`config.mk`:
```
export PLATFORM = asap7
export DESIGN_NAME = sdio_cmd_rx
export DESIGN_NICKNAME = d
export VERILOG_FILES = /design/src/rtl/sdio_pkg.sv /design/src/rtl/sdio_crc7_serial.sv /design/src/rtl/sdio_cmd_rx.sv
export SDC_FILE = /design/constraint.sdc
export NUM_CORES = 1
export LEC_CHECK = 0
export BUFFER_PORTS_ARGS = -buffer_cell BUFx2_ASAP7_75t_R
export CORE_MARGIN = 1
export CORE_UTILIZATION = 55
export CORNER = WC
export DETAILED_ROUTE_END_ITERATION = 16
export PLACE_DENSITY = 0.76
export SKIP_LAST_GASP = 1
export SYNTH_ARGS = -nofsm -noshare
export SYNTH_HDL_FRONTEND = slang
export SYNTH_SLANG_ARGS = --single-unit
```
`constraint.sdc`:
```
# times in ps, capacitances in fF
create_clock -name clk -period 680 [get_ports clk]
set_input_delay 136 -clock clk [delete_from_list [all_inputs] [get_ports clk]]
set_output_delay 136 -clock clk [all_outputs]
set_load 2 [all_outputs]
```
`src/rtl/sdio_pkg.sv`:
```
// Shared SDIO command-path definitions: CRC7 polynomial, frame geometry,
// decoded frame layout and receiver state encoding.
package sdio_pkg;

  localparam logic [6:0] CRC7_POLY_DEFAULT = 7'h09;
  localparam int         CMD_FRAME_LEN     = 48;
  localparam int         CMD_CRC_START     = 40;

  // Frame bits 45:1 in transmission order: index, argument, CRC7.
  typedef struct packed {
    logic [5:0]  index;
    logic [31:0] arg;
    logic [6:0]  crc;
  } cmd_frame_t;

  typedef enum logic [1:0] {
    ST_IDLE = 2'd0,
    ST_RECV = 2'd1,
    ST_DONE = 2'd2
  } cmd_rx_state_t;

endpackage

```
`src/rtl/sdio_crc7_serial.sv`:
```
// Bit-serial CRC7 LFSR (SD form, x^7+x^3+1, init 0). One bit per enabled
// cycle, MSB of the message first; clr has priority over en. Shared by the
// command receiver and the response transmitter.
module sdio_crc7_serial #(
  parameter logic [6:0] POLY = 7'h09
) (
  input  logic       clk,
  input  logic       rst,
  input  logic       en,
  input  logic       clr,
  input  logic       din,
  output logic [6:0] crc
);

  logic fb;

  // Feedback is the outgoing MSB xor the incoming bit, which yields the
  // standard SD CRC7 (e.g. CMD0 -> 7'h4A).
  assign fb = crc[6] ^ din;

  // LFSR register
  always_ff @(posedge clk or posedge rst) begin
    if (rst)      crc <= 7'h00;
    else if (clr) crc <= 7'h00;
    else if (en)  crc <= {crc[5:0], 1'b0} ^ (fb ? POLY : 7'h00);
  end

endmodule

```
`src/rtl/sdio_cmd_rx.sv`:
```
// SDIO card-side CMD line receiver: start-bit detect, 48-bit deserialize,
// serial CRC7 over the first 40 bits, frame checks and a valid/ready
// output holding register with sticky overrun.
// Optional: define SDIO_CMD_RX_ERRCNT_EN to add the saturating crc_err_cnt.
module sdio_cmd_rx
  import sdio_pkg::*;
#(
  parameter int         FRAME_LEN = CMD_FRAME_LEN,
  parameter logic [6:0] CRC7_POLY = CRC7_POLY_DEFAULT
) (
  input  logic        clk,
  input  logic        rst,
  input  logic        bit_en,
  input  logic        cmd_in,
  output logic        rx_busy,
  output logic        cmd_valid,
  input  logic        cmd_ready,
  output logic [5:0]  cmd_index,
  output logic [31:0] cmd_arg,
  output logic        crc_err,
  output logic        txbit_err,
  output logic        end_err,
`ifdef SDIO_CMD_RX_ERRCNT_EN
  output logic [7:0]  crc_err_cnt,
`endif
  output logic        overrun
);

  localparam logic [5:0] LAST_BIT  = 6'(FRAME_LEN - 1);
  localparam logic [5:0] CRC_START = 6'(CMD_CRC_START);

  cmd_rx_state_t state, state_nxt;
  logic [5:0]    count;
  // The start bit is always 0 and is never checked, so only frame bits
  // 46:0 are kept.
  logic [FRAME_LEN-2:0] shreg;
  logic [6:0]    crc_calc;
  cmd_frame_t    rx_frame;
  logic          shift_en, crc_en, crc_clr, done, load, drop, crc_bad, hs;

  assign rx_frame = cmd_frame_t'(shreg[45:1]);
  assign crc_bad  = (rx_frame.crc != crc_calc);
  assign hs       = cmd_valid && cmd_ready;

  sdio_crc7_serial #(.POLY(CRC7_POLY)) u_crc (
    .clk (clk),
    .rst (rst),
    .en  (crc_en),
    .clr (crc_clr),
    .din (cmd_in),
    .crc (crc_calc)
  );

  // State register
  always_ff @(posedge clk or posedge rst) begin
    if (rst) state <= ST_IDLE;
    else     state <= state_nxt;
  end

  // Next-state logic
  always_comb begin
    state_nxt = state;
    case (state)
      ST_IDLE: if (bit_en && !cmd_in)           state_nxt = ST_RECV;
      ST_RECV: if (bit_en && count == LAST_BIT) state_nxt = ST_DONE;
      ST_DONE:                                  state_nxt = ST_IDLE;
      default:                                  state_nxt = ST_IDLE;
    endcase
  end

  // FSM outputs and datapath strobes
  always_comb begin
    rx_busy  = (state != ST_IDLE);
    shift_en = bit_en && ((state == ST_IDLE && !cmd_in) || state == ST_RECV);
    crc_en   = shift_en && (state == ST_IDLE || count < CRC_START);
    done     = (state == ST_DONE);
    crc_clr  = done;
    load     = done && (!cmd_valid || cmd_ready);
    drop     = done && cmd_valid && !cmd_ready;
  end

  // Bit counter and deserializer, MSB first
  always_ff @(posedge clk or posedge rst) begin
    if (rst) begin
      count <= 6'd0;
      shreg <= '0;
    end else if (shift_en) begin
      shreg <= {shreg[FRAME_LEN-3:0], cmd_in};
      count <= (state == ST_IDLE) ? 6'd1 : count + 6'd1;
    end else if (done) begin
      count <= 6'd0;
    end
  end

  // Output holding register with valid/ready handshake
  always_ff @(posedge clk or posedge rst) begin
    if (rst) begin
      cmd_valid <= 1'b0;
      cmd_index <= 6'd0;
      cmd_arg   <= 32'd0;
      crc_err   <= 1'b0;
      txbit_err <= 1'b0;
      end_err   <= 1'b0;
    end else if (load) begin
      cmd_valid <= 1'b1;
      cmd_index <= rx_frame.index;
      cmd_arg   <= rx_frame.arg;
      crc_err   <= crc_bad;
      txbit_err <= !shreg[46];
      end_err   <= !shreg[0];
    end else if (hs) begin
      cmd_valid <= 1'b0;
    end
  end

  // Sticky overrun: a completed frame found the holding register occupied
  always_ff @(posedge clk or posedge rst) begin
    if (rst)       overrun <= 1'b0;
    else if (drop) overrun <= 1'b1;
    else if (hs)   overrun <= 1'b0;
  end

`ifdef SDIO_CMD_RX_ERRCNT_EN
  // Saturating CRC error counter, counts dropped frames too
  always_ff @(posedge clk or posedge rst) begin
    if (rst)                                       crc_err_cnt <= 8'h00;
    else if (done && crc_bad && crc_err_cnt != 8'hFF) crc_err_cnt <= crc_err_cnt + 8'h01;
  end
`endif

endmodule
```
* Yosys cells after proc, flatten, opt, wreduce, memory -nomap -nowiden
Index checks and enable logic that the tools add are counted.
** Cells by class
- Bitwise logic cells :: 2
- Reductions and logical operators :: 24
- Add/sub/neg operators :: 1
- $lt $le $gt $ge :: 1
- Muxes and demuxes :: 12
- Eq/ne operators :: 6
** Operators by type and width (count)
- two-way mux 6 bit :: 3
- two-way mux 7 bit :: 2
- nonzero test 2 bit :: 5
- logical AND 1 bit :: 9
- != test 7 bit :: 1
- XOR 7 bit :: 1
- adder 6 x 1 -> 6 bit (second input constant) :: 1
- equality test 6 bit (second input constant) :: 1
- < comparator 6 bit (second input constant) :: 1
- logical NOT 1 bit :: 5
- two-way mux 2 bit :: 2
- two-way mux 4 bit :: 1
- != test 2 bit (second input constant) :: 2
- case mux 2 bit (2 select lines) :: 1
- logical OR 1 bit :: 3
- two-way mux 1 bit :: 3
- equality test 2 x 1 -> 1 bit (second input constant) :: 1
- equality test 2 bit (second input constant) :: 1
- logical NOT 2 bit :: 1
- AND reduction 2 bit :: 1
- XOR 1 bit :: 1
** Storage, ports and cells
- Output and inout port bits :: 44
- Bits in registers :: 105
- Input port bits :: 5
- Logic and storage cells :: 57

* Longest topological paths before layout
- Depth in word-level cells :: 7
- Gate-level depth with buffers :: 7

* Modules after synthesis
A second synthesis with hierarchy kept.
** Second synthesis, totals
- Cell total of the unflattened synthesis :: 447
- Area total of the unflattened synthesis :: 71.704 sq um
** By module, submodules not included
- sdio_cmd_rx :: area an instance 65.625 sq um, sequential area each 37.150 sq um, cells an instance 403, times used 1
- sdio_crc7_serial :: area an instance 6.080 sq um, sequential area each 2.654 sq um, cells an instance 44, times used 1

* Least setup slack after synthesis
No wires, ideal clock.
- Path type :: input -> register
- From :: in cmd_in
- To :: reg count[1]
- Setup slack :: 331.6 ps
- Setup time :: 32.4 ps
- Arrival :: 316.0 ps
- Cell stages on the path :: 6
- Data required time :: 647.6 ps
- Cell sequence :: NAND2x1 > AOI22x1 > BUFx6f > OAI21x1 > OA211x2 > BUFx6f
** On the way
- Cells in the longest elaborated chain, start to end :: 5
** Ends and longest elaborated chain
- start, declared :: RTL line sdio_cmd_rx.sv:14 : input logic cmd_in,
- logical NOT 1 bit (*) :: RTL line sdio_cmd_rx.sv:74 : shift_en = bit_en && ((state == ST_IDLE && !cmd_in) || state == ST_RECV);
- logical AND 1 bit (*) :: RTL line sdio_cmd_rx.sv:74
- logical OR 1 bit (*) :: RTL line sdio_cmd_rx.sv:74
- logical AND 1 bit (*) :: RTL line sdio_cmd_rx.sv:74
- two-way mux 6 bit or nonzero test 2 bit (tied branches)
- end signal, assigned :: RTL line sdio_cmd_rx.sv:89 : count <= (state == ST_IDLE) ? 6'd1 : count + 6'd1;
- end, declared :: RTL line sdio_cmd_rx.sv:33 : logic [5:0] count;
Every way passes the cells marked *; elsewhere a longest branch is shown, timed or not.
A chain may end at the register's enable or synchronous reset.

* Final worst setup path
- From :: reg state[0]
- To :: reg u_crc.crc[1]
** On the way
- Cells in the longest elaborated chain, start to end :: 6
** Ends and longest elaborated chain
- start, declared :: RTL line sdio_cmd_rx.sv:32 : cmd_rx_state_t state, state_nxt;
- start signal, assigned :: RTL line sdio_cmd_rx.sv:57 : else state <= state_nxt;
- logical NOT 2 bit :: RTL line sdio_cmd_rx.sv:74, sdio_cmd_rx.sv:75
- logical AND 1 bit :: RTL line sdio_cmd_rx.sv:74
- logical OR 1 bit :: RTL line sdio_cmd_rx.sv:74
- logical AND 1 bit :: RTL line sdio_cmd_rx.sv:74
- logical AND 1 bit :: RTL line sdio_cmd_rx.sv:75 : crc_en = shift_en && (state == ST_IDLE || count < CRC_START);
- nonzero test 2 bit (no line)
- end signal, assigned :: RTL line sdio_crc7_serial.sv:25 : else if (en) crc <= {crc[5:0], 1'b0} ^ (fb ? POLY : 7'h00);
- end, declared :: RTL line sdio_crc7_serial.sv:12 : output logic [6:0] crc
Parallel ways exist; a longest one is shown, timed or not.

==> impl_metrics.yaml <==
grt:
  wire_length_of_the_first_global_routing_pass_um: 1780
  grt.overflow.total: 0
  grt_max_degree: 70
  first_global_vias: 3838
  grtUsageTotal: 0.0777
critical_path:
  critical_path.startpoint_type: "flip-flop"
  critical_path.max_stage_delay_ps: 156
  cp_data_required_time_ps: 748
  crit_path_end_kind: "flip-flop"
  timing_worst_setup_path_type: "flip-flop to flip-flop"
  timing.critical_path.cells: "NAND2x1 > BUFx2 > AOI22x1 > NOR2x2 > OAI22x1"
  critPathArrivalTime_ps: 573
  critPathMaxFanout: 21
  critPathSlowestCell: "DFFASRHQNx1_ASAP7_75t_R"
sta:
  layout_min_cycle_time_ps: 506
  timing_worst_slew_pin_value_ps: 235
  finalCritPeriodShare: 0.744
  fin_worst_skew_ps: 6.94
  maxSlewViolCount: 0
  tns_ps: 0
  timing.slew.headroom: 0.267
  fmax_mhz: 1980
  final_hold_viol_count: 0
  setup_viol_count_final: 0
  unrepaired_setup_endpoints_after_global_routing: "no"
placement:
  hpwlAfterDp_um: 739
  placement.io_buffers: 48
  final_weighted_congestion_in_routability_driven_placement: 0.514
  place.detailed.instances: 631
drt:
  drt-vias-per-instance: 6.42
  route.vias.total: 4145
  drtAntennaViolNets: 0
  detailedRoute.firstPassIterationCount: 4
  wirelength_um: 1060
  detail_route.drc_violations: 0
  initialDrtViolationCount: 189
  routed_wire_length_per_instance_um: 1.64
floorplanning:
  dieHeight_um: 13.3
  die_width_um: 13.3
  initial_cell_density_of_the_core: 0.561
  placement_rows: 41
  boundary_pins: 49
  fp.dieArea_sq_um: 176
  core_region_area_sq_um: 124
clock_network:
  insertion_delay_ps: 97
  hold_buffers: 0
  clock_tree.htree_level_count: 3
  post-cts-setup-buffer-count: 0
  cts_root_buf: "BUFx4_ASAP7_75t_R"
  clock_tree.buffer_depth: 2
  resized_gates_after_cts: 0
  cts.sinks: 105
  cts_inserted_buffers: 9
  tritoncts: "built"
  clkTransAtPathRegs_ps: 42
logic_synthesis:
  total_of_flip_flops_plus_latches_after_synthesis: 105
  synth_fa_ha_area_frac: 0
  yosys.area.top_type_share: 0.571
  ys.warnings.count: 1
  synth_xor_xnor_area_share: 0.0230
  yosys.area_share.simple: 0.141
  synth_comb_area_leader: "compound AO/OA/AOI/OAI gates"
  synth.lib_cells_used.distinct: 29
  yosysSeqAreaShare: 0.571
  netlist_instances: 423
  synthesized_area_fraction_occupied_by_ao_oa_aoi_and_oai_cells: 0.180
  syn-mean-instance-area_sq_um: 0.165
  synth.area.top_cells: "DFFASRHQNx1_ASAP7_75t_R, AOI21x1_ASAP7_75t_R, AND3x1_ASAP7_75t_R"
  synth_area_sq_um: 69.7
  synthDominantAreaCellType: "DFFASRHQNx1_ASAP7_75t_R"
job:
  cap_violations: 0
power_and_ir_drop:
  ir_drop_mv: 3.48
  design_power_total_uw: 452
  cellPowerDensity_nw_per_um2: 5690
  total_leakage_power_nw: 756
layout:
  insertedDiodeCount: 0
  nets: 565
  finalNonFillerCells: 646
  mostFrequentLayoutCells: "DFFASRHQNx1_ASAP7_75t_R, TIEHIx1_ASAP7_75t_R, BUFx2_ASAP7_75t_R"
  share_of_final_layout_standard_cells_stronger_than_drive_strength_1: 0.243
  fillCellCount: 648
  syn_to_final_growth_pct: 13.8
outcome:
  outcome: "finished clean"
min_path:
  hold_class: "input port to flip-flop"
through the flow:
step / util / worst slack (ps) / cell area (sq um) / hold WS [ps]
6_report: 0.638 / 174 / 79.4 / 53.2
5_1_grt: 0.638 / 155 / 79.4 / 46.3
4_1_cts: 0.638 / 176 / 79.4 / 50.2
3_5_place_dp: 0.622 / 174 / 77.4 / 83.9
3_3_place_gp: 0.622 / 182 / 77.4 / 83.3
2_1_floorplan: - / 50.4 / 74.3 / 79.8
final timing paths:
check / from / end / slack, ps / depth (start not counted)
setup / recovery: state[0] / u_crc.crc[1] / 174 / 5
hold / removal: cmd_ready / overrun / 53 / 2
setup reg to reg: state[0] / u_crc.crc[1] / 174 / 5
hold reg to reg: shreg[46] / shreg[46] / 83 / 1
max in group asynchronous: rst / count[1] / 429 / 3
min in group asynchronous: rst / cmd_arg[13] / 91 / 2
cell type report:
| class | count | area, sq um | share of cell area |
|---|---|---|---|
| clock buffer | 15 | 1.98 | 0.0250 |
| inverter | 53 | 2.43 | 0.0307 |
| multi-input combinational | 231 | 24.0 | 0.302 |
| sequential | 105 | 39.8 | 0.502 |
| tap | 82 | 2.39 | 0.0301 |
| tie | 105 | 4.59 | 0.0579 |
| timing repair buffer | 55 | 4.17 | 0.0525 |
power breakdown:
| part | internal [mW] | switching (mW) | leakage [nW] | total, mW |
|---|---|---|---|---|
| Sequential | 0.186 | 0.0381 | 256 | 0.224 |
| Combinational | 0.0711 | 0.0695 | 464 | 0.141 |
| Clock | 0.0429 | 0.0434 | 36.1 | 0.0864 |
logic make-up after synthesis:
| kind of cell | count (synthesis) |
|---|---|
| flip-flops | 105 |
| AO/OA/AOI/OAI | 111 |
| XOR/XNOR | 10 |
| buffers and inverters | 86 |
| AND/OR/NAND/NOR | 110 |
| other | 1 |
state kept, by name (all words and copies together) (netlist names):
name       count
crc_err        1
u_crc.crc      7
txbit_err      1
cmd_valid      1
cmd_arg       32
count          6
state          2
shreg         47
overrun        1
end_err        1
cmd_index      6
Yosys cell counts:
master and n:
AND3x1_ASAP7_75t_R 48, TIEHIx1_ASAP7_75t_R 1, XOR2x2_ASAP7_75t_R 8, AOI21x1_ASAP7_75t_R 46
BUFx2_ASAP7_75t_R 13, OAI21x1_ASAP7_75t_R 4, OR2x2_ASAP7_75t_R 6, DFFASRHQNx1_ASAP7_75t_R 105
NOR2x1_ASAP7_75t_R 2, AND2x4_ASAP7_75t_R 1, OA211x2_ASAP7_75t_R 5, BUFx12f_ASAP7_75t_R 2
NAND2x1_ASAP7_75t_R 43, AO32x1_ASAP7_75t_R 3, OR5x1_ASAP7_75t_R 2, INVx4_ASAP7_75t_R 1
AOI22x1_ASAP7_75t_R 2, OA21x2_ASAP7_75t_R 41, BUFx6f_ASAP7_75t_R 8, NOR2x2_ASAP7_75t_R 1
INVx3_ASAP7_75t_R 1, OR4x1_ASAP7_75t_R 2, AND5x1_ASAP7_75t_R 1, OR3x1_ASAP7_75t_R 4
BUFx3_ASAP7_75t_R 10, INVx1_ASAP7_75t_R 51, AO21x1_ASAP7_75t_R 3, XNOR2x2_ASAP7_75t_R 2
OAI22x1_ASAP7_75t_R 7
worst max-delay path, delay by kind of cell (launching register included):
kind | cells | cell delay (ps)
flip-flops | 1 | 156
AO/OA/AOI/OAI | 2 | 129
AND/OR/NAND/NOR | 2 | 119
buffers and inverters | 1 | 71
metal layers:
metal / routed length [um] / vias to the layer above / global-route usage
M5: 39 / 0 / 0.0324
M3: 523 / 217 / 0.149
M2: 400 / 2338 / 0.184
M1: - / 1549 / -
M7: 0 / - / 0
M6: 0 / 0 / 0
M4: 95 / 41 / 0.0214
Note: power is estimated with default switching activity, not from simulation.
